===== config.mk =====
export PLATFORM = ihp-sg13g2
export DESIGN_NAME = scan_letter_fifo_flat
export DESIGN_NICKNAME = d
export VERILOG_FILES = /design/src/rtl/scan_letter_fifo_pkg.sv /design/src/rtl/scan_letter_fifo_if.sv /design/src/rtl/scan_letter_fifo_fifo.sv /design/src/rtl/scan_letter_fifo.sv /design/src/flat_wrapper.sv
export SDC_FILE = /design/constraint.sdc
export NUM_CORES = 1
export LEC_CHECK = 0
export BUFFER_PORTS_ARGS = -buffer_cell sg13g2_buf_2
export CAP_MARGIN = 0
export CORE_MARGIN = 18
export CORE_UTILIZATION = 35
export DETAILED_ROUTE_END_ITERATION = 10
export PLACE_DENSITY_LB_ADDON = 0.2
export SYNTH_ARGS = -nofsm -noshare
export SYNTH_HDL_FRONTEND = slang
export SYNTH_SLANG_ARGS = --single-unit

===== constraint.sdc =====
create_clock -name clock -period 2.51 [get_ports clock]
set_input_delay 0.3765 -clock clock [delete_from_list [all_inputs] [get_ports clock]]
set_output_delay 0.3765 -clock clock [all_outputs]
set_load 0.005 [all_outputs]

===== src/rtl/scan_letter_fifo_pkg.sv =====
// -----------------------------------------------------------------------------
// scan_pkg
// Shared definitions for the PS/2 scan-code-to-letter FIFO:
//   - PS/2 set-2 make codes for the letters A..Z
//   - F0 (break) and E0 (extended) prefix byte constants
//   - decoder FSM state type
//   - code_to_letter(): maps one set-2 byte to a letter index (A=0 .. Z=25)
// Optional feature macro used by the design: SCAN_TYPEMATIC_FILTER_EN
// -----------------------------------------------------------------------------
package scan_pkg;

  localparam int NUM_LETTERS = 26;
  localparam int LETTER_W    = 5;

  // Prefix bytes
  localparam logic [7:0] SC_F0 = 8'hF0;
  localparam logic [7:0] SC_E0 = 8'hE0;

  // Set-2 make codes for letters
  localparam logic [7:0] SC_A = 8'h1C;
  localparam logic [7:0] SC_B = 8'h32;
  localparam logic [7:0] SC_C = 8'h21;
  localparam logic [7:0] SC_D = 8'h23;
  localparam logic [7:0] SC_E = 8'h24;
  localparam logic [7:0] SC_F = 8'h2B;
  localparam logic [7:0] SC_G = 8'h34;
  localparam logic [7:0] SC_H = 8'h33;
  localparam logic [7:0] SC_I = 8'h43;
  localparam logic [7:0] SC_J = 8'h3B;
  localparam logic [7:0] SC_K = 8'h42;
  localparam logic [7:0] SC_L = 8'h4B;
  localparam logic [7:0] SC_M = 8'h3A;
  localparam logic [7:0] SC_N = 8'h31;
  localparam logic [7:0] SC_O = 8'h44;
  localparam logic [7:0] SC_P = 8'h4D;
  localparam logic [7:0] SC_Q = 8'h15;
  localparam logic [7:0] SC_R = 8'h2D;
  localparam logic [7:0] SC_S = 8'h1B;
  localparam logic [7:0] SC_T = 8'h2C;
  localparam logic [7:0] SC_U = 8'h3C;
  localparam logic [7:0] SC_V = 8'h2A;
  localparam logic [7:0] SC_W = 8'h1D;
  localparam logic [7:0] SC_X = 8'h22;
  localparam logic [7:0] SC_Y = 8'h35;
  localparam logic [7:0] SC_Z = 8'h1A;

  // Decoder states: IDLE waits for a make or a prefix, BRK swallows the byte
  // after F0, EXT swallows the byte after E0 (unless it is F0), EXT_BRK
  // swallows the byte after E0 F0.
  typedef enum logic [1:0] {
    IDLE    = 2'd0,
    BRK     = 2'd1,
    EXT     = 2'd2,
    EXT_BRK = 2'd3
  } dec_state_t;

  typedef struct packed {
    logic                hit;
    logic [LETTER_W-1:0] idx;
  } letter_lookup_t;

  function automatic letter_lookup_t code_to_letter(input logic [7:0] code);
    letter_lookup_t r;
    r.hit = 1'b1;
    r.idx = '0;
    case (code)
      SC_A: r.idx = 5'd0;
      SC_B: r.idx = 5'd1;
      SC_C: r.idx = 5'd2;
      SC_D: r.idx = 5'd3;
      SC_E: r.idx = 5'd4;
      SC_F: r.idx = 5'd5;
      SC_G: r.idx = 5'd6;
      SC_H: r.idx = 5'd7;
      SC_I: r.idx = 5'd8;
      SC_J: r.idx = 5'd9;
      SC_K: r.idx = 5'd10;
      SC_L: r.idx = 5'd11;
      SC_M: r.idx = 5'd12;
      SC_N: r.idx = 5'd13;
      SC_O: r.idx = 5'd14;
      SC_P: r.idx = 5'd15;
      SC_Q: r.idx = 5'd16;
      SC_R: r.idx = 5'd17;
      SC_S: r.idx = 5'd18;
      SC_T: r.idx = 5'd19;
      SC_U: r.idx = 5'd20;
      SC_V: r.idx = 5'd21;
      SC_W: r.idx = 5'd22;
      SC_X: r.idx = 5'd23;
      SC_Y: r.idx = 5'd24;
      SC_Z: r.idx = 5'd25;
      default: r.hit = 1'b0;
    endcase
    return r;
  endfunction

endpackage


===== src/rtl/scan_letter_fifo_if.sv =====
// -----------------------------------------------------------------------------
// scan_letter_fifo_if
// Bundle of the scan-code input strobe, FIFO control and letter outputs.
//   master : keyboard/consumer side (drives scan_code, scan_valid, clear, pop)
//   slave  : scan_letter_fifo (drives letter, letter_onehot, out_valid,
//            count, overflow)
// Parameters: DEPTH (FIFO entries), CODE_W (scan-code width, >= 8)
// -----------------------------------------------------------------------------
interface scan_letter_fifo_if #(
  parameter int DEPTH  = 8,
  parameter int CODE_W = 8
);
  localparam int COUNT_W = $clog2(DEPTH + 1);

  logic [CODE_W-1:0]  scan_code;
  logic               scan_valid;
  logic               clear;
  logic               pop;
  logic [4:0]         letter;
  logic [25:0]        letter_onehot;
  logic               out_valid;
  logic [COUNT_W-1:0] count;
  logic               overflow;

  modport master (
    output scan_code, scan_valid, clear, pop,
    input  letter, letter_onehot, out_valid, count, overflow
  );

  modport slave (
    input  scan_code, scan_valid, clear, pop,
    output letter, letter_onehot, out_valid, count, overflow
  );
endinterface


===== src/rtl/scan_letter_fifo_fifo.sv =====
// -----------------------------------------------------------------------------
// letter_fifo
// Circular FIFO of letter indices with occupancy counter.
// Ports:
//   clock, resetn : clock, asynchronous active-low reset
//   clear         : synchronous flush (wins over push/pop)
//   push, din     : write request and data
//   pop           : read request (ignored when empty)
//   dout          : head entry, forced to 0 when empty
//   count         : occupancy 0..DEPTH
//   empty         : no entries
//   dropped       : push refused this cycle because full with no pop
// Parameters: DEPTH (power of 2, >= 2), WIDTH (entry width)
// -----------------------------------------------------------------------------
module letter_fifo #(
  parameter int DEPTH = 8,
  parameter int WIDTH = 5
) (
  input  logic                       clock,
  input  logic                       resetn,
  input  logic                       clear,
  input  logic                       push,
  input  logic [WIDTH-1:0]           din,
  input  logic                       pop,
  output logic [WIDTH-1:0]           dout,
  output logic [$clog2(DEPTH+1)-1:0] count,
  output logic                       empty,
  output logic                       dropped
);
  localparam int PTR_W   = $clog2(DEPTH);
  localparam int COUNT_W = $clog2(DEPTH + 1);

  logic [WIDTH-1:0]   mem [DEPTH];
  logic [PTR_W-1:0]   wr_ptr_reg;
  logic [PTR_W-1:0]   rd_ptr_reg;
  logic [COUNT_W-1:0] count_reg;
  logic               full;
  logic               do_push;
  logic               do_pop;

  assign empty   = (count_reg == '0);
  assign full    = (count_reg == COUNT_W'(DEPTH));
  assign do_pop  = pop && !empty && !clear;
  // A pop in the same cycle frees the slot, so a full FIFO still accepts.
  assign do_push = push && (!full || do_pop) && !clear;
  assign dropped = push && full && !do_pop && !clear;

  // Storage needs no reset: entries are only visible through valid pointers.
  always_ff @(posedge clock) begin
    if (do_push) begin
      mem[wr_ptr_reg] <= din;
    end
  end

  // Pointers wrap naturally because DEPTH is a power of 2.
  always_ff @(posedge clock or negedge resetn) begin
    if (!resetn) begin
      wr_ptr_reg <= '0;
      rd_ptr_reg <= '0;
      count_reg  <= '0;
    end else if (clear) begin
      wr_ptr_reg <= '0;
      rd_ptr_reg <= '0;
      count_reg  <= '0;
    end else begin
      if (do_push) wr_ptr_reg <= wr_ptr_reg + PTR_W'(1);
      if (do_pop)  rd_ptr_reg <= rd_ptr_reg + PTR_W'(1);
      case ({do_push, do_pop})
        2'b10:   count_reg <= count_reg + COUNT_W'(1);
        2'b01:   count_reg <= count_reg - COUNT_W'(1);
        default: count_reg <= count_reg;
      endcase
    end
  end

  // Asynchronous read of the head keeps push-to-visible latency at one cycle.
  assign dout  = empty ? '0 : mem[rd_ptr_reg];
  assign count = count_reg;

endmodule


===== src/rtl/scan_letter_fifo.sv =====
// -----------------------------------------------------------------------------
// scan_letter_fifo
// Decodes a stream of PS/2 set-2 bytes into letter indices (A=0 .. Z=25)
// and queues them in a FIFO for a consumer.
// Ports:
//   clock  : system clock, rising edge
//   resetn : asynchronous active-low reset
//   bus    : scan_letter_fifo_if.slave
//            in : scan_code, scan_valid (strobe), clear (sync flush), pop
//            out: letter (head, 0 when empty), letter_onehot, out_valid,
//                 count, overflow (sticky drop flag)
// Parameters: DEPTH (power of 2, >= 2), CODE_W (>= 8)
// Optional feature: define SCAN_TYPEMATIC_FILTER_EN to suppress auto-repeat
// makes of the currently held letter.
// -----------------------------------------------------------------------------
module scan_letter_fifo
  import scan_pkg::*;
#(
  parameter int DEPTH  = 8,
  parameter int CODE_W = 8
) (
  input logic                clock,
  input logic                resetn,
  scan_letter_fifo_if.slave  bus
);
  localparam int COUNT_W = $clog2(DEPTH + 1);

  dec_state_t          state_reg;
  dec_state_t          state_next;
  logic                overflow_reg;
  logic                push_req;
  logic [LETTER_W-1:0] push_letter;

  logic [7:0]          code_byte;
  logic                code_is_byte;
  letter_lookup_t      lookup;
  logic                is_f0;
  logic                is_e0;
  logic                is_letter;

  logic [LETTER_W-1:0] head_letter;
  logic [COUNT_W-1:0]  fifo_count;
  logic                fifo_empty;
  logic                fifo_dropped;

`ifdef SCAN_TYPEMATIC_FILTER_EN
  logic                held_valid_reg;
  logic                held_valid_next;
  logic [LETTER_W-1:0] held_letter_reg;
  logic [LETTER_W-1:0] held_letter_next;
`endif

  // Wider codes only match when the bits above the set-2 byte are zero.
  assign code_byte    = bus.scan_code[7:0];
  assign code_is_byte = ((bus.scan_code >> 8) == '0);
  assign lookup       = code_to_letter(code_byte);
  assign is_f0        = code_is_byte && (code_byte == SC_F0);
  assign is_e0        = code_is_byte && (code_byte == SC_E0);
  assign is_letter    = code_is_byte && lookup.hit;

  // ---------------------------------------------------------------- decoder
  always_ff @(posedge clock or negedge resetn) begin
    if (!resetn) begin
      state_reg <= IDLE;
    end else if (bus.clear) begin
      state_reg <= IDLE;
    end else begin
      state_reg <= state_next;
    end
  end

  always_comb begin
    state_next  = state_reg;
    push_req    = 1'b0;
    push_letter = lookup.idx;
`ifdef SCAN_TYPEMATIC_FILTER_EN
    held_valid_next  = held_valid_reg;
    held_letter_next = held_letter_reg;
`endif
    if (bus.scan_valid) begin
      case (state_reg)
        IDLE: begin
          if (is_f0) begin
            state_next = BRK;
          end else if (is_e0) begin
            state_next = EXT;
          end else if (is_letter) begin
`ifdef SCAN_TYPEMATIC_FILTER_EN
            // Auto-repeat of the key still held down is not queued again.
            if (!(held_valid_reg && (held_letter_reg == lookup.idx))) begin
              push_req         = 1'b1;
              held_valid_next  = 1'b1;
              held_letter_next = lookup.idx;
            end
`else
            push_req = 1'b1;
`endif
          end
        end
        BRK: begin
`ifdef SCAN_TYPEMATIC_FILTER_EN
          if (is_letter && held_valid_reg && (held_letter_reg == lookup.idx)) begin
            held_valid_next = 1'b0;
          end
`endif
          state_next = IDLE;
        end
        EXT: begin
          state_next = is_f0 ? EXT_BRK : IDLE;
        end
        EXT_BRK: begin
          state_next = IDLE;
        end
        default: begin
          state_next = IDLE;
        end
      endcase
    end
  end

`ifdef SCAN_TYPEMATIC_FILTER_EN
  always_ff @(posedge clock or negedge resetn) begin
    if (!resetn) begin
      held_valid_reg  <= 1'b0;
      held_letter_reg <= '0;
    end else if (bus.clear) begin
      held_valid_reg  <= 1'b0;
      held_letter_reg <= '0;
    end else begin
      held_valid_reg  <= held_valid_next;
      held_letter_reg <= held_letter_next;
    end
  end
`endif

  // ------------------------------------------------------------------- FIFO
  letter_fifo #(
    .DEPTH (DEPTH),
    .WIDTH (LETTER_W)
  ) u_fifo (
    .clock   (clock),
    .resetn  (resetn),
    .clear   (bus.clear),
    .push    (push_req),
    .din     (push_letter),
    .pop     (bus.pop),
    .dout    (head_letter),
    .count   (fifo_count),
    .empty   (fifo_empty),
    .dropped (fifo_dropped)
  );

  always_ff @(posedge clock or negedge resetn) begin
    if (!resetn) begin
      overflow_reg <= 1'b0;
    end else if (bus.clear) begin
      overflow_reg <= 1'b0;
    end else if (fifo_dropped) begin
      overflow_reg <= 1'b1;
    end
  end

  // ---------------------------------------------------------------- outputs
  assign bus.letter    = head_letter;
  assign bus.out_valid = !fifo_empty;
  assign bus.count     = fifo_count;
  assign bus.overflow  = overflow_reg;

  generate
    for (genvar gi = 0; gi < NUM_LETTERS; gi++) begin : g_onehot
      assign bus.letter_onehot[gi] = !fifo_empty && (head_letter == LETTER_W'(gi));
    end
  endgenerate

endmodule


===== src/flat_wrapper.sv =====
// flat-port wrapper written by rule: the top's interface ports become plain ports
module scan_letter_fifo_flat import scan_pkg::*;
#(
  parameter int DEPTH  = 8,
  parameter int CODE_W = 8
)
  (clock, resetn, bus_scan_code, bus_scan_valid, bus_clear, bus_pop, bus_letter, bus_letter_onehot, bus_out_valid, bus_count, bus_overflow);
  scan_letter_fifo_if #(.DEPTH(DEPTH), .CODE_W(CODE_W)) bus_i ();
  input logic clock;
  input logic resetn;
  input wire logic [$bits(bus_i.scan_code)-1:0] bus_scan_code;
  input wire logic [$bits(bus_i.scan_valid)-1:0] bus_scan_valid;
  input wire logic [$bits(bus_i.clear)-1:0] bus_clear;
  input wire logic [$bits(bus_i.pop)-1:0] bus_pop;
  output wire logic [$bits(bus_i.letter)-1:0] bus_letter;
  output wire logic [$bits(bus_i.letter_onehot)-1:0] bus_letter_onehot;
  output wire logic [$bits(bus_i.out_valid)-1:0] bus_out_valid;
  output wire logic [$bits(bus_i.count)-1:0] bus_count;
  output wire logic [$bits(bus_i.overflow)-1:0] bus_overflow;
  assign bus_i.scan_code = bus_scan_code;
  assign bus_i.scan_valid = bus_scan_valid;
  assign bus_i.clear = bus_clear;
  assign bus_i.pop = bus_pop;
  assign bus_letter = bus_i.letter;
  assign bus_letter_onehot = bus_i.letter_onehot;
  assign bus_out_valid = bus_i.out_valid;
  assign bus_count = bus_i.count;
  assign bus_overflow = bus_i.overflow;
  scan_letter_fifo #(.DEPTH(DEPTH), .CODE_W(CODE_W)) u_core (.clock(clock), .resetn(resetn), .bus(bus_i));
endmodule

==> results of run 1 <==
[worst max-delay path: stages (launching register included)]
cell      delay [ns]
dfrbpq_1        0.39
buf_1           0.24
mux4_1          0.27
mux2_1          0.13
nand2_1         0.08
nand2_1         0.16
or2_1           0.18
nor2_1          0.08
buf_2           0.09
[layout make-up]
cell class	instances	area [µm²]	share of cell area (%)
clock buffer	9	131	1.83
clock inverter	3	16.3	0.229
inverter	23	125	1.76
multi-input combinational	307	3330	46.7
sequential	53	2600	36.5
tie	40	290	4.08
timing repair buffer	75	637	8.94
[synthesized netlist by cell type (all sizes together)]
| library cell | count | area (µm²) |
|---|---|---|
| nand2 | 55 | 403 |
| dfrbpq | 53 | 2600 |
| nor2 | 49 | 359 |
| o21ai | 43 | 390 |
| buf | 42 | 443 |
| inv | 23 | 125 |
| mux2 | 22 | 399 |
| nor3 | 18 | 171 |
| nor4 | 15 | 174 |
| a21oi | 11 | 99.8 |
| nand3 | 11 | 99.8 |
| nand4 | 11 | 120 |
| mux4 | 10 | 381 |
| nand2b | 10 | 107 |
| or4 | 7 | 103 |
| a22oi | 6 | 65.1 |
| and2 | 6 | 54.4 |
| nor2b | 6 | 54.4 |
| or3 | 6 | 76.2 |
| or2 | 4 | 36.3 |
| a21o | 3 | 39.9 |
| a221oi | 3 | 43.5 |
| and3 | 3 | 38.1 |
| nand3b | 3 | 38.1 |
| xor2 | 3 | 43.5 |
| xnor2 | 2 | 29.0 |
| tiehi | 1 | 7.26 |
[power groups by stage]
stage / Combinational, mW / Sequential (mW) / Clock [mW]
floorplan: 0.336 / 1.21 / 0
global placement: 0.397 / 1.24 / 0
detailed placement: 0.399 / 1.24 / 0
CTS: 0.402 / 1.22 / 0.332
global route: 0.436 / 1.22 / 0.362
finish: 0.402 / 1.22 / 0.316
[per-layer routing]
layer | track usage [%] | up-vias | share of wire (%)
Metal5 | 0 | - | 0
Metal4 | 0 | 0 | 2.5
Metal3 | 9.79 | 71 | 48
Metal2 | 14.8 | 1526 | 49
Metal1 | - | 1650 | -
[stage by stage]
stage | worst slack [ns] | hold slack (ns)
5_1_grt | 0.117 | 0.286
6_report | 0.288 | 0.288
3_3_place_gp | 0.266 | 0.273
3_5_place_dp | 0.193 | 0.277
4_1_cts | 0.264 | 0.292
2_1_floorplan | 0.644 | 0.262
[worst paths after layout]
check                                               to                        start  slack [ns]
max                              bus_letter_onehot[18]  u_core.u_fifo.rd_ptr_reg[0]        0.29
min                            u_core.u_fifo.mem[3][0]      u_core.u_fifo.mem[3][0]        0.29
max reg2reg                    u_core.u_fifo.mem[1][3]          u_core.state_reg[1]        1.02
min reg2reg                    u_core.u_fifo.mem[3][0]      u_core.u_fifo.mem[3][0]        0.29
max in group asynchronous  u_core.u_fifo.rd_ptr_reg[0]                       resetn        1.84
min in group asynchronous       u_core.u_fifo.count[1]                       resetn        0.37
[cell families after synthesis]
family                 share of synthesized area (%)
AND/OR/NAND/NOR                                 28.2
AO/OA/AOI/OAI                                   9.83
buffers and inverters                           8.74
flip-flops                                      40.0
multiplexers                                    12.0
XOR/XNOR                                        1.12
other                                          0.112
==> impl_metrics.env, run 1 <==
export IMPL_rows=35
export IMPL_p_sw_mw=0.398
export IMPL_worstMarginPinSlew_ns=0.521
export IMPL_drive_gt1_share_pct=13.5
export IMPL_pwr_share_clk_pct=16.3
export IMPL_vias=3247
export IMPL_cp_required_ns=2.13
export IMPL_wl_metal2_mm=6.38
export IMPL_power_density_mw_per_mm2=272
export IMPL_leakagePower_nw=702
export IMPL_drtPass1Iterations=4
export IMPL_p_comb_share_pct=20.8
export IMPL_nWellTaps=0
export IMPL_ios=50
export IMPL_fin_worst_skew_ns=0.00334
export IMPL_hp_class="reg -> reg"
export IMPL_grt_max_degree=9
export IMPL_die_w_um=172
export IMPL_io_buffer_count=49
export IMPL_drc=0
export IMPL_slew_headroom_pct=79.2
export IMPL_fmax_mhz=450
export IMPL_critPathMaxFanout=8
export IMPL_ctsRootBufferMaster="buf_4"
export IMPL_dp_hpwl_mm=10.5
export IMPL_ys_types=37
export IMPL_dr_wl_metal3_mm=6.25
export IMPL_metal4_length_um=323
export IMPL_layout_commonest_cell="nand2_1"
export IMPL_postCtsResizedCells=0
export IMPL_synth_area_mm2=0.00650
export IMPL_initial_utilization_pct=36.2
export IMPL_cp_start_kind="flip-flop"
export IMPL_diodes=0
export IMPL_crit_arrival_ns=1.85
export IMPL_design_core_area_mm2=0.0180
export IMPL_ys_ff_latch=53
export IMPL_place_inst=498
export IMPL_final_util_pct=39.6
export IMPL_syn_to_final_growth_pct=9.61
export IMPL_path_clk_slew_ns=0.05
export IMPL_status="complete, no violations"
export IMPL_end_kind="output port"
export IMPL_antenna_found_initial=0
export IMPL_finalHoldViolCount=0
export IMPL_holdBufCountCts=0
export IMPL_gp_congestion=0.473
export IMPL_dieArea_mm2=0.0297
export IMPL_p_int_mw=1.54
export IMPL_fin_setup_tns_ns=0
export IMPL_yosysSeqAreaShare_pct=40.0
export IMPL_cts_sinks=53
export IMPL_nets=522
export IMPL_cts_setup_buffers=0
export IMPL_rr_worst_depth=6
export IMPL_placed_area_mm2=0.00697
export IMPL_period_minus_slack_ns=2.22
export IMPL_largest_reg_flops=40
export IMPL_drt_total_wl_mm=12.9
export IMPL_via_per_inst=6.37
export IMPL_finalPower_mw=1.94
export IMPL_swShare_pct=20.5
export IMPL_min_path_cells=2
export IMPL_numCtsBuffers=9
export IMPL_wire_per_inst_um=25.4
export IMPL_worstSkewPairLatency_ns=0.23
export IMPL_synth_cells=426
export IMPL_slew_viol_final=0
export IMPL_cts_max_level=3
export IMPL_seqPwrFrac_pct=63.0
export IMPL_ant_nets=0
export IMPL_fin_crit_sh_pct=88.5
export IMPL_peakVddDrop_v=0.00203
export IMPL_drv_cap=0
export IMPL_grt_pass1_wl_mm=20.8
export IMPL_cts_max_path_buffers=2
export IMPL_grt_pass1_vias=3300
export IMPL_drv_fanout=0
export IMPL_drt_iter0_markers=196
export IMPL_final_area_mm2=0.00712
export IMPL_yosys_warnings=1
export IMPL_final_cells=510
export IMPL_fillers=1149
export IMPL_rsz0062_at_grt="false"
export IMPL_path_class="reg -> out"
export IMPL_setup_violations=0
export IMPL_die_height_um=172
export IMPL_overflow=0
export IMPL_layout_common_cells="nand2_1 (54), dfrbpq_1 (53), buf_2 (51)"
export IMPL_grt_usage_pct=6.02
export IMPL_syn_avg_cell_area_um2=15.3
export IMPL_cts_tree="done"
Note: power is estimated with default switching activity, not from simulation.
==> inputs of run 2 (changes only) <==
--- a/config.mk
+++ b/config.mk
@@ -5,6 +5,7 @@
 export SDC_FILE = /design/constraint.sdc
 export NUM_CORES = 1
 export LEC_CHECK = 0
+export ABC_AREA = 1
 export BUFFER_PORTS_ARGS = -buffer_cell sg13g2_buf_2
 export CAP_MARGIN = 0
 export CORE_MARGIN = 18
==> run 2 against run 1 <==
Cell count rose by 10%. Non-clock buffer count fell by 6. Area after synthesis fell by 11%. Worst setup slack improved by 0.019 ns. First-iteration DRC count fell by 29%. Synthesized cell count rose by 5.6%. Clock skew rose by 0.0015 ns. Critical path type unchanged. Critical endpoint is now bus_letter_onehot[13]. Largest cell class unchanged. Largest power group unchanged.
==> impl_metrics.env, run 2 <==
export IMPL_dp_hpwl_mm=9.68
export IMPL_finalPower_mw=2.12
export IMPL_drive_gt1_share_pct=14.1
export IMPL_power_density_mw_per_mm2=314
export IMPL_path_class="reg -> out"
export IMPL_swShare_pct=27.5
export IMPL_regToRegStartpoint="u_core.u_fifo.count[1]"
export IMPL_grt_usage_pct=6.18
export IMPL_p_int_mw=1.53
export IMPL_end_kind="output port"
export IMPL_postCtsResizedCells=0
export IMPL_min_path_cells=2
export IMPL_drt_total_wl_mm=12.0
export IMPL_cp_required_ns=2.13
export IMPL_ctsRootBufferMaster="buf_4"
export IMPL_numCtsBuffers=9
export IMPL_dr_wl_metal3_mm=5.61
export IMPL_rows=33
export IMPL_synth_area_leaders="dfrbpq_1 (45%), nand2_1 (12%), o21ai_1 (8.6%)"
export IMPL_r2r_slack_ns=0.61
export IMPL_crit_arrival_ns=1.83
export IMPL_ys_ff_latch=53
export IMPL_antenna_found_initial=0
export IMPL_nets=574
export IMPL_ys_types=25
export IMPL_wl_metal2_mm=6.17
export IMPL_cts_tree="done"
export IMPL_hold_path_startpoint="u_core.u_fifo.mem[4][1]"
export IMPL_grt_use_metal3_pct=10.3
export IMPL_synthTopCellsByCount="nand2_1 (95), nor2_1 (62), o21ai_1 (55)"
export IMPL_dieArea_mm2=0.0271
export IMPL_synth_area_mm2=0.00579
export IMPL_hp_class="reg -> reg"
export IMPL_largest_reg_flops=40
export IMPL_rr_worst_depth=15
export IMPL_seqPwrFrac_pct=58.0
export IMPL_leakagePower_nw=590
export IMPL_cp_start_kind="flip-flop"
export IMPL_vias=3131
export IMPL_fin_setup_tns_ns=0
export IMPL_wire_per_inst_um=21.4
export IMPL_layout_commonest_cell="nand2_1"
export IMPL_drv_cap=0
export IMPL_drt_iter0_markers=139
export IMPL_grt_use_metal4_pct=0
export IMPL_peakVddDrop_v=0.00319
export IMPL_diodes=0
export IMPL_yosysTopAreaCell="dfrbpq_1"
export IMPL_synth_most_common_cell="nand2_1"
export IMPL_final_area_mm2=0.00674
export IMPL_path_clk_slew_ns=0.05
export IMPL_period_minus_slack_ns=2.20
export IMPL_grt_pass1_vias=3184
export IMPL_layout_common_cells="nand2_1 (95), nor2_1 (62), o21ai_1 (55)"
export IMPL_ys_flop_type="dfrbpq_1"
export IMPL_ios=50
export IMPL_gp_congestion=0.469
export IMPL_slew_headroom_pct=89.1
export IMPL_cts_max_level=3
export IMPL_holdBufCountCts=0
export IMPL_cts_sinks=53
export IMPL_drv_fanout=0
export IMPL_ant_nets=0
export IMPL_drtPass1Iterations=4
export IMPL_r2r_end="u_core.u_fifo.mem[7][0]"
export IMPL_muxShareOfSynthArea_pct=0
export IMPL_nWellTaps=0
export IMPL_slew_viol_final=0
export IMPL_finalHoldViolCount=0
export IMPL_rsz0062_at_grt="false"
export IMPL_yosysSeqAreaShare_pct=44.8
export IMPL_metal4_length_um=261
export IMPL_synth_cells=450
export IMPL_gr_usage_metal2_pct=14.9
export IMPL_drc=0
export IMPL_yosysTopAreaCellShare_pct=44.8
export IMPL_worstSkewPairLatency_ns=0.24
export IMPL_synth_simple_gate_area_share_pct=33.5
export IMPL_p_comb_share_pct=27.0
export IMPL_syn_avg_cell_area_um2=12.9
export IMPL_critPathMaxFanout=8
export IMPL_die_w_um=165
export IMPL_via_per_inst=5.57
export IMPL_place_ws_ns=0.480
export IMPL_die_height_um=165
export IMPL_design_core_area_mm2=0.0160
export IMPL_initial_utilization_pct=36.2
export IMPL_final_util_pct=42.2
export IMPL_placed_area_mm2=0.00660
export IMPL_worstHoldEndpoint="u_core.u_fifo.mem[4][1]"
export IMPL_fin_crit_sh_pct=87.8
export IMPL_io_buffer_count=49
export IMPL_grt_max_degree=9
export IMPL_cts_setup_buffers=0
export IMPL_syn_to_final_growth_pct=16.5
export IMPL_synth_xor_area_share_pct=0.501
export IMPL_yosys_warnings=1
export IMPL_pwr_share_clk_pct=15.0
export IMPL_synth_comb_area_leader="simple AND/OR/NAND/NOR gates"
export IMPL_busiest_layer="Metal2"
export IMPL_cts_max_path_buffers=2
export IMPL_synth_compound_area_share_pct=14.5
export IMPL_setup_violations=0
export IMPL_grt_pass1_wl_mm=19.2
export IMPL_setup_slack_ns=0.307
export IMPL_status="complete, no violations"
export IMPL_fmax_mhz=454
export IMPL_p_sw_mw=0.582
export IMPL_worstMarginPinSlew_ns=0.275
export IMPL_overflow=0
export IMPL_fin_worst_skew_ns=0.00479
[run 2: kinds of logic (layout without fill, tap and decap cells)]
group / after synthesis / count (layout)
AO/OA/AOI/OAI: 92 / 92
XOR/XNOR: 2 / 2
buffers and inverters: 63 / 136
flip-flops: 53 / 53
other: 1 / 40
AND/OR/NAND/NOR: 239 / 239
[run 2: worst max path at each step]
| stage | slack, ns | from | cells past startpoint | endpoint |
|---|---|---|---|---|
| floorplan | 0.79 | bus_scan_code[6] | 13 | u_core.u_fifo.mem[6][0] |
| global placement | 0.53 | bus_scan_code[6] | 15 | u_core.u_fifo.mem[6][0] |
| detailed placement | 0.48 | bus_scan_code[6] | 15 | u_core.u_fifo.mem[6][3] |
| CTS | 0.31 | u_core.u_fifo.rd_ptr_reg[1] | 11 | bus_letter_onehot[3] |
| global route | 0.10 | u_core.u_fifo.rd_ptr_reg[1] | 11 | bus_letter_onehot[3] |
| finish | 0.31 | u_core.u_fifo.rd_ptr_reg[1] | 12 | bus_letter_onehot[13] |
[run 2: routing by layer]
metal	vias up	share of wire, %
Metal5	-	0.042
Metal4	2	2.2
Metal3	55	47
Metal2	1398	51
Metal1	1676	-
[run 2: stage by stage]
stage	cells	hold WS, ns
finish	562	0.293
floorplan	489	0.266
global route	562	0.299
CTS	562	0.295
detailed placement	550	0.279
global placement	550	0.277
[run 2: power groups by stage]
stage	logic [mW]	clock network, mW	registers [mW]
2_1_floorplan	0.356	0	1.23
3_5_place_dp	0.572	0	1.24
4_1_cts	0.576	0.328	1.23
3_3_place_gp	0.566	0	1.24
6_report	0.571	0.318	1.23
5_1_grt	0.646	0.354	1.23
[run 2: worst max-delay path, cell delays in order (launching register included)]
cell	delay, ns
dfrbpq_1	0.19
buf_1	0.17
nand2_1	0.13
inv_1	0.12
buf_1	0.18
a22oi_1	0.08
nand3_1	0.05
nand2_1	0.10
nor2_1	0.16
inv_1	0.15
nand2_1	0.11
nor2_1	0.06
buf_2	0.08
[run 2: cell type report]
class | instances | area, µm²
tie cells | 40 | 290
multi-input cells | 333 | 2810
flip-flops and latches | 53 | 2600
clock buffers | 9 | 131
inverters | 55 | 308
clock inverters | 3 | 16.3
fillers | 1057 | 9240
repair buffers | 69 | 590
==> inputs of run 3 (changes only) <==
--- a/config.mk
+++ b/config.mk
@@ -8,6 +8,7 @@
 export ABC_AREA = 1
 export BUFFER_PORTS_ARGS = -buffer_cell sg13g2_buf_2
 export CAP_MARGIN = 0
+export CORE_ASPECT_RATIO = 1.1
 export CORE_MARGIN = 18
 export CORE_UTILIZATION = 35
 export DETAILED_ROUTE_END_ITERATION = 10
==> run 3 against run 2 <==
Worst setup slack gained 0.049 ns. Cell count rose by 0.18%. Register-to-register slack lost 0.03 ns. Total power fell by 0.23%. Global-route usage about the same. Routed wire length down 0.30%. Clock-buffer cell count did not move. Via count is 0.73% higher. Critical path depth down 1. Clock power grew 3%. Maximum frequency is 2.3% higher. Largest power group unchanged. Highest routed layer unchanged.
==> impl_metrics.env, run 3 (synthesis results as in run 2) <==
export IMPL_status="complete, no violations"
export IMPL_dieArea_mm2=0.0271
export IMPL_cts_max_path_buffers=2
export IMPL_grt_max_degree=9
export IMPL_path_clk_slew_ns=0.05
export IMPL_p_int_mw=1.53
export IMPL_drv_fanout=0
export IMPL_grt_pass1_wl_mm=19.4
export IMPL_finalHoldViolCount=0
export IMPL_drv_cap=0
export IMPL_die_w_um=159
export IMPL_worstMarginPinSlew_ns=0.313
export IMPL_ios=50
export IMPL_cts_sinks=53
export IMPL_cts_tree="done"
export IMPL_p_comb_share_pct=26.6
export IMPL_peakVddDrop_v=0.00871
export IMPL_layout_common_cells="nand2_1 (95), nor2_1 (62), o21ai_1 (55)"
export IMPL_grt_usage_pct=6.21
export IMPL_drt_total_wl_mm=12.0
export IMPL_fin_worst_skew_ns=0.00575
export IMPL_setup_violations=0
export IMPL_setup_slack_ns=0.356
export IMPL_grt_use_metal3_pct=9.98
export IMPL_nWellTaps=0
export IMPL_path_class="reg -> out"
export IMPL_period_minus_slack_ns=2.15
export IMPL_slowest_stage="dfrbpq_1"
export IMPL_grt_pass1_vias=3196
export IMPL_rows=35
export IMPL_place_ws_ns=0.393
export IMPL_swShare_pct=27.3
export IMPL_antenna_found_initial=0
export IMPL_cp_required_ns=2.13
export IMPL_end_kind="output port"
export IMPL_holdWs_ns=0.294
export IMPL_gr_usage_metal2_pct=15.4
export IMPL_leakagePower_nw=602
export IMPL_drt_iter0_markers=146
export IMPL_power_density_mw_per_mm2=313
export IMPL_io_buffer_count=49
export IMPL_holdBufCountCts=0
export IMPL_dp_hpwl_mm=9.64
export IMPL_postCtsResizedCells=0
export IMPL_p_sw_mw=0.577
export IMPL_ant_nets=0
export IMPL_drtPass1Iterations=4
export IMPL_wire_per_inst_um=21.3
export IMPL_design_core_area_mm2=0.0161
export IMPL_die_height_um=171
export IMPL_layout_commonest_cell="nand2_1"
export IMPL_fin_setup_tns_ns=0
export IMPL_pwr_share_clk_pct=15.4
export IMPL_critPathMaxFanout=8
export IMPL_fmax_mhz=464
export IMPL_numCtsBuffers=9
export IMPL_crit_arrival_ns=1.78
export IMPL_rsz0062_at_grt="false"
export IMPL_hp_class="reg -> reg"
export IMPL_seqPwrFrac_pct=58.0
export IMPL_drc=0
export IMPL_crit_chain="buf_1, nand2_1, inv_1, buf_1, a21oi_1, nand3_1, nand3_1, nor2_1, nand2_1, nor2_1, buf_2"
export IMPL_busiest_layer="Metal2"
export IMPL_slew_headroom_pct=87.5
export IMPL_cp_start_kind="flip-flop"
export IMPL_worstSkewPairLatency_ns=0.24
export IMPL_cts_max_level=3
export IMPL_largest_reg_flops=40
export IMPL_slowest_delay_ns=0.19
export IMPL_syn_to_final_growth_pct=16.6
export IMPL_vias=3154
export IMPL_nets=575
export IMPL_grt_use_metal4_pct=0.189
export IMPL_diodes=0
export IMPL_via_per_inst=5.60
export IMPL_ctsRootBufferMaster="buf_4"
export IMPL_slew_viol_final=0
export IMPL_initial_utilization_pct=35.9
export IMPL_fin_crit_sh_pct=85.8
export IMPL_drive_gt1_share_pct=14.0
export IMPL_gp_congestion=0.539
export IMPL_overflow=0
export IMPL_fillers=1056
export IMPL_cts_setup_buffers=0
## run 3: layer usage
| metal | up-vias | wire (µm) |
|---|---|---|
| Metal3 | 61 | 5570 |
| Metal4 | 2 | 376 |
| Metal1 | 1684 | - |
| Metal5 | - | 2 |
| Metal2 | 1407 | 6060 |
## run 3: worst max-delay path, delay by kind of cell (launching register included)
kind                   cells  cell delay, ns
AOI/OAI and AO/OA          1            0.10
and+or+nand+nor            6            0.72
buffers and inverters      4            0.54
DFF                        1            0.19
## run 3: power by group through the flow
| stage | registers (mW) | logic, mW | clock network (mW) |
|---|---|---|---|
| floorplan | 1.23 | 0.356 | 0 |
| global placement | 1.24 | 0.558 | 0 |
| detailed placement | 1.24 | 0.563 | 0 |
| CTS | 1.22 | 0.565 | 0.336 |
| global route | 1.23 | 0.639 | 0.369 |
| finish | 1.22 | 0.561 | 0.326 |
## run 3: final timing paths
kind	start	end	slack (ns)	depth (start not counted)
setup / recovery	u_core.u_fifo.rd_ptr_reg[1]	bus_letter_onehot[20]	0.36	11
hold / removal	u_core.u_fifo.rd_ptr_reg[2]	u_core.u_fifo.rd_ptr_reg[2]	0.29	2
setup reg to reg	u_core.u_fifo.count[1]	u_core.u_fifo.mem[6][4]	0.58	15
hold reg to reg	u_core.u_fifo.rd_ptr_reg[2]	u_core.u_fifo.rd_ptr_reg[2]	0.29	2
max in group asynchronous	resetn	u_core.state_reg[0]	1.86	2
min in group asynchronous	resetn	u_core.u_fifo.count[3]	0.40	1
## run 3: layout make-up
cell class | instances | area, µm² | share of cell area, %
clock buffer | 9 | 131 | 1.94
clock inverter | 3 | 16.3 | 0.242
inverter | 55 | 308 | 4.57
multi-input combinational | 333 | 2810 | 41.6
sequential | 53 | 2600 | 38.5
tie | 40 | 290 | 4.30
timing repair buffer | 70 | 597 | 8.84
## run 3: per-stage QoR
| step | cells | total power [mW] | area [µm²] | utilization [%] |
|---|---|---|---|---|
| after floorplan | 489 | 1.58 | 6070 | - |
| after global placement | 551 | 1.80 | 6600 | 40.9 |
| after detailed placement | 551 | 1.80 | 6600 | 40.9 |
| after CTS | 563 | 2.12 | 6750 | 41.8 |
| after global routing | 563 | 2.23 | 6750 | 41.8 |
| final | 563 | 2.11 | 6750 | 41.8 |
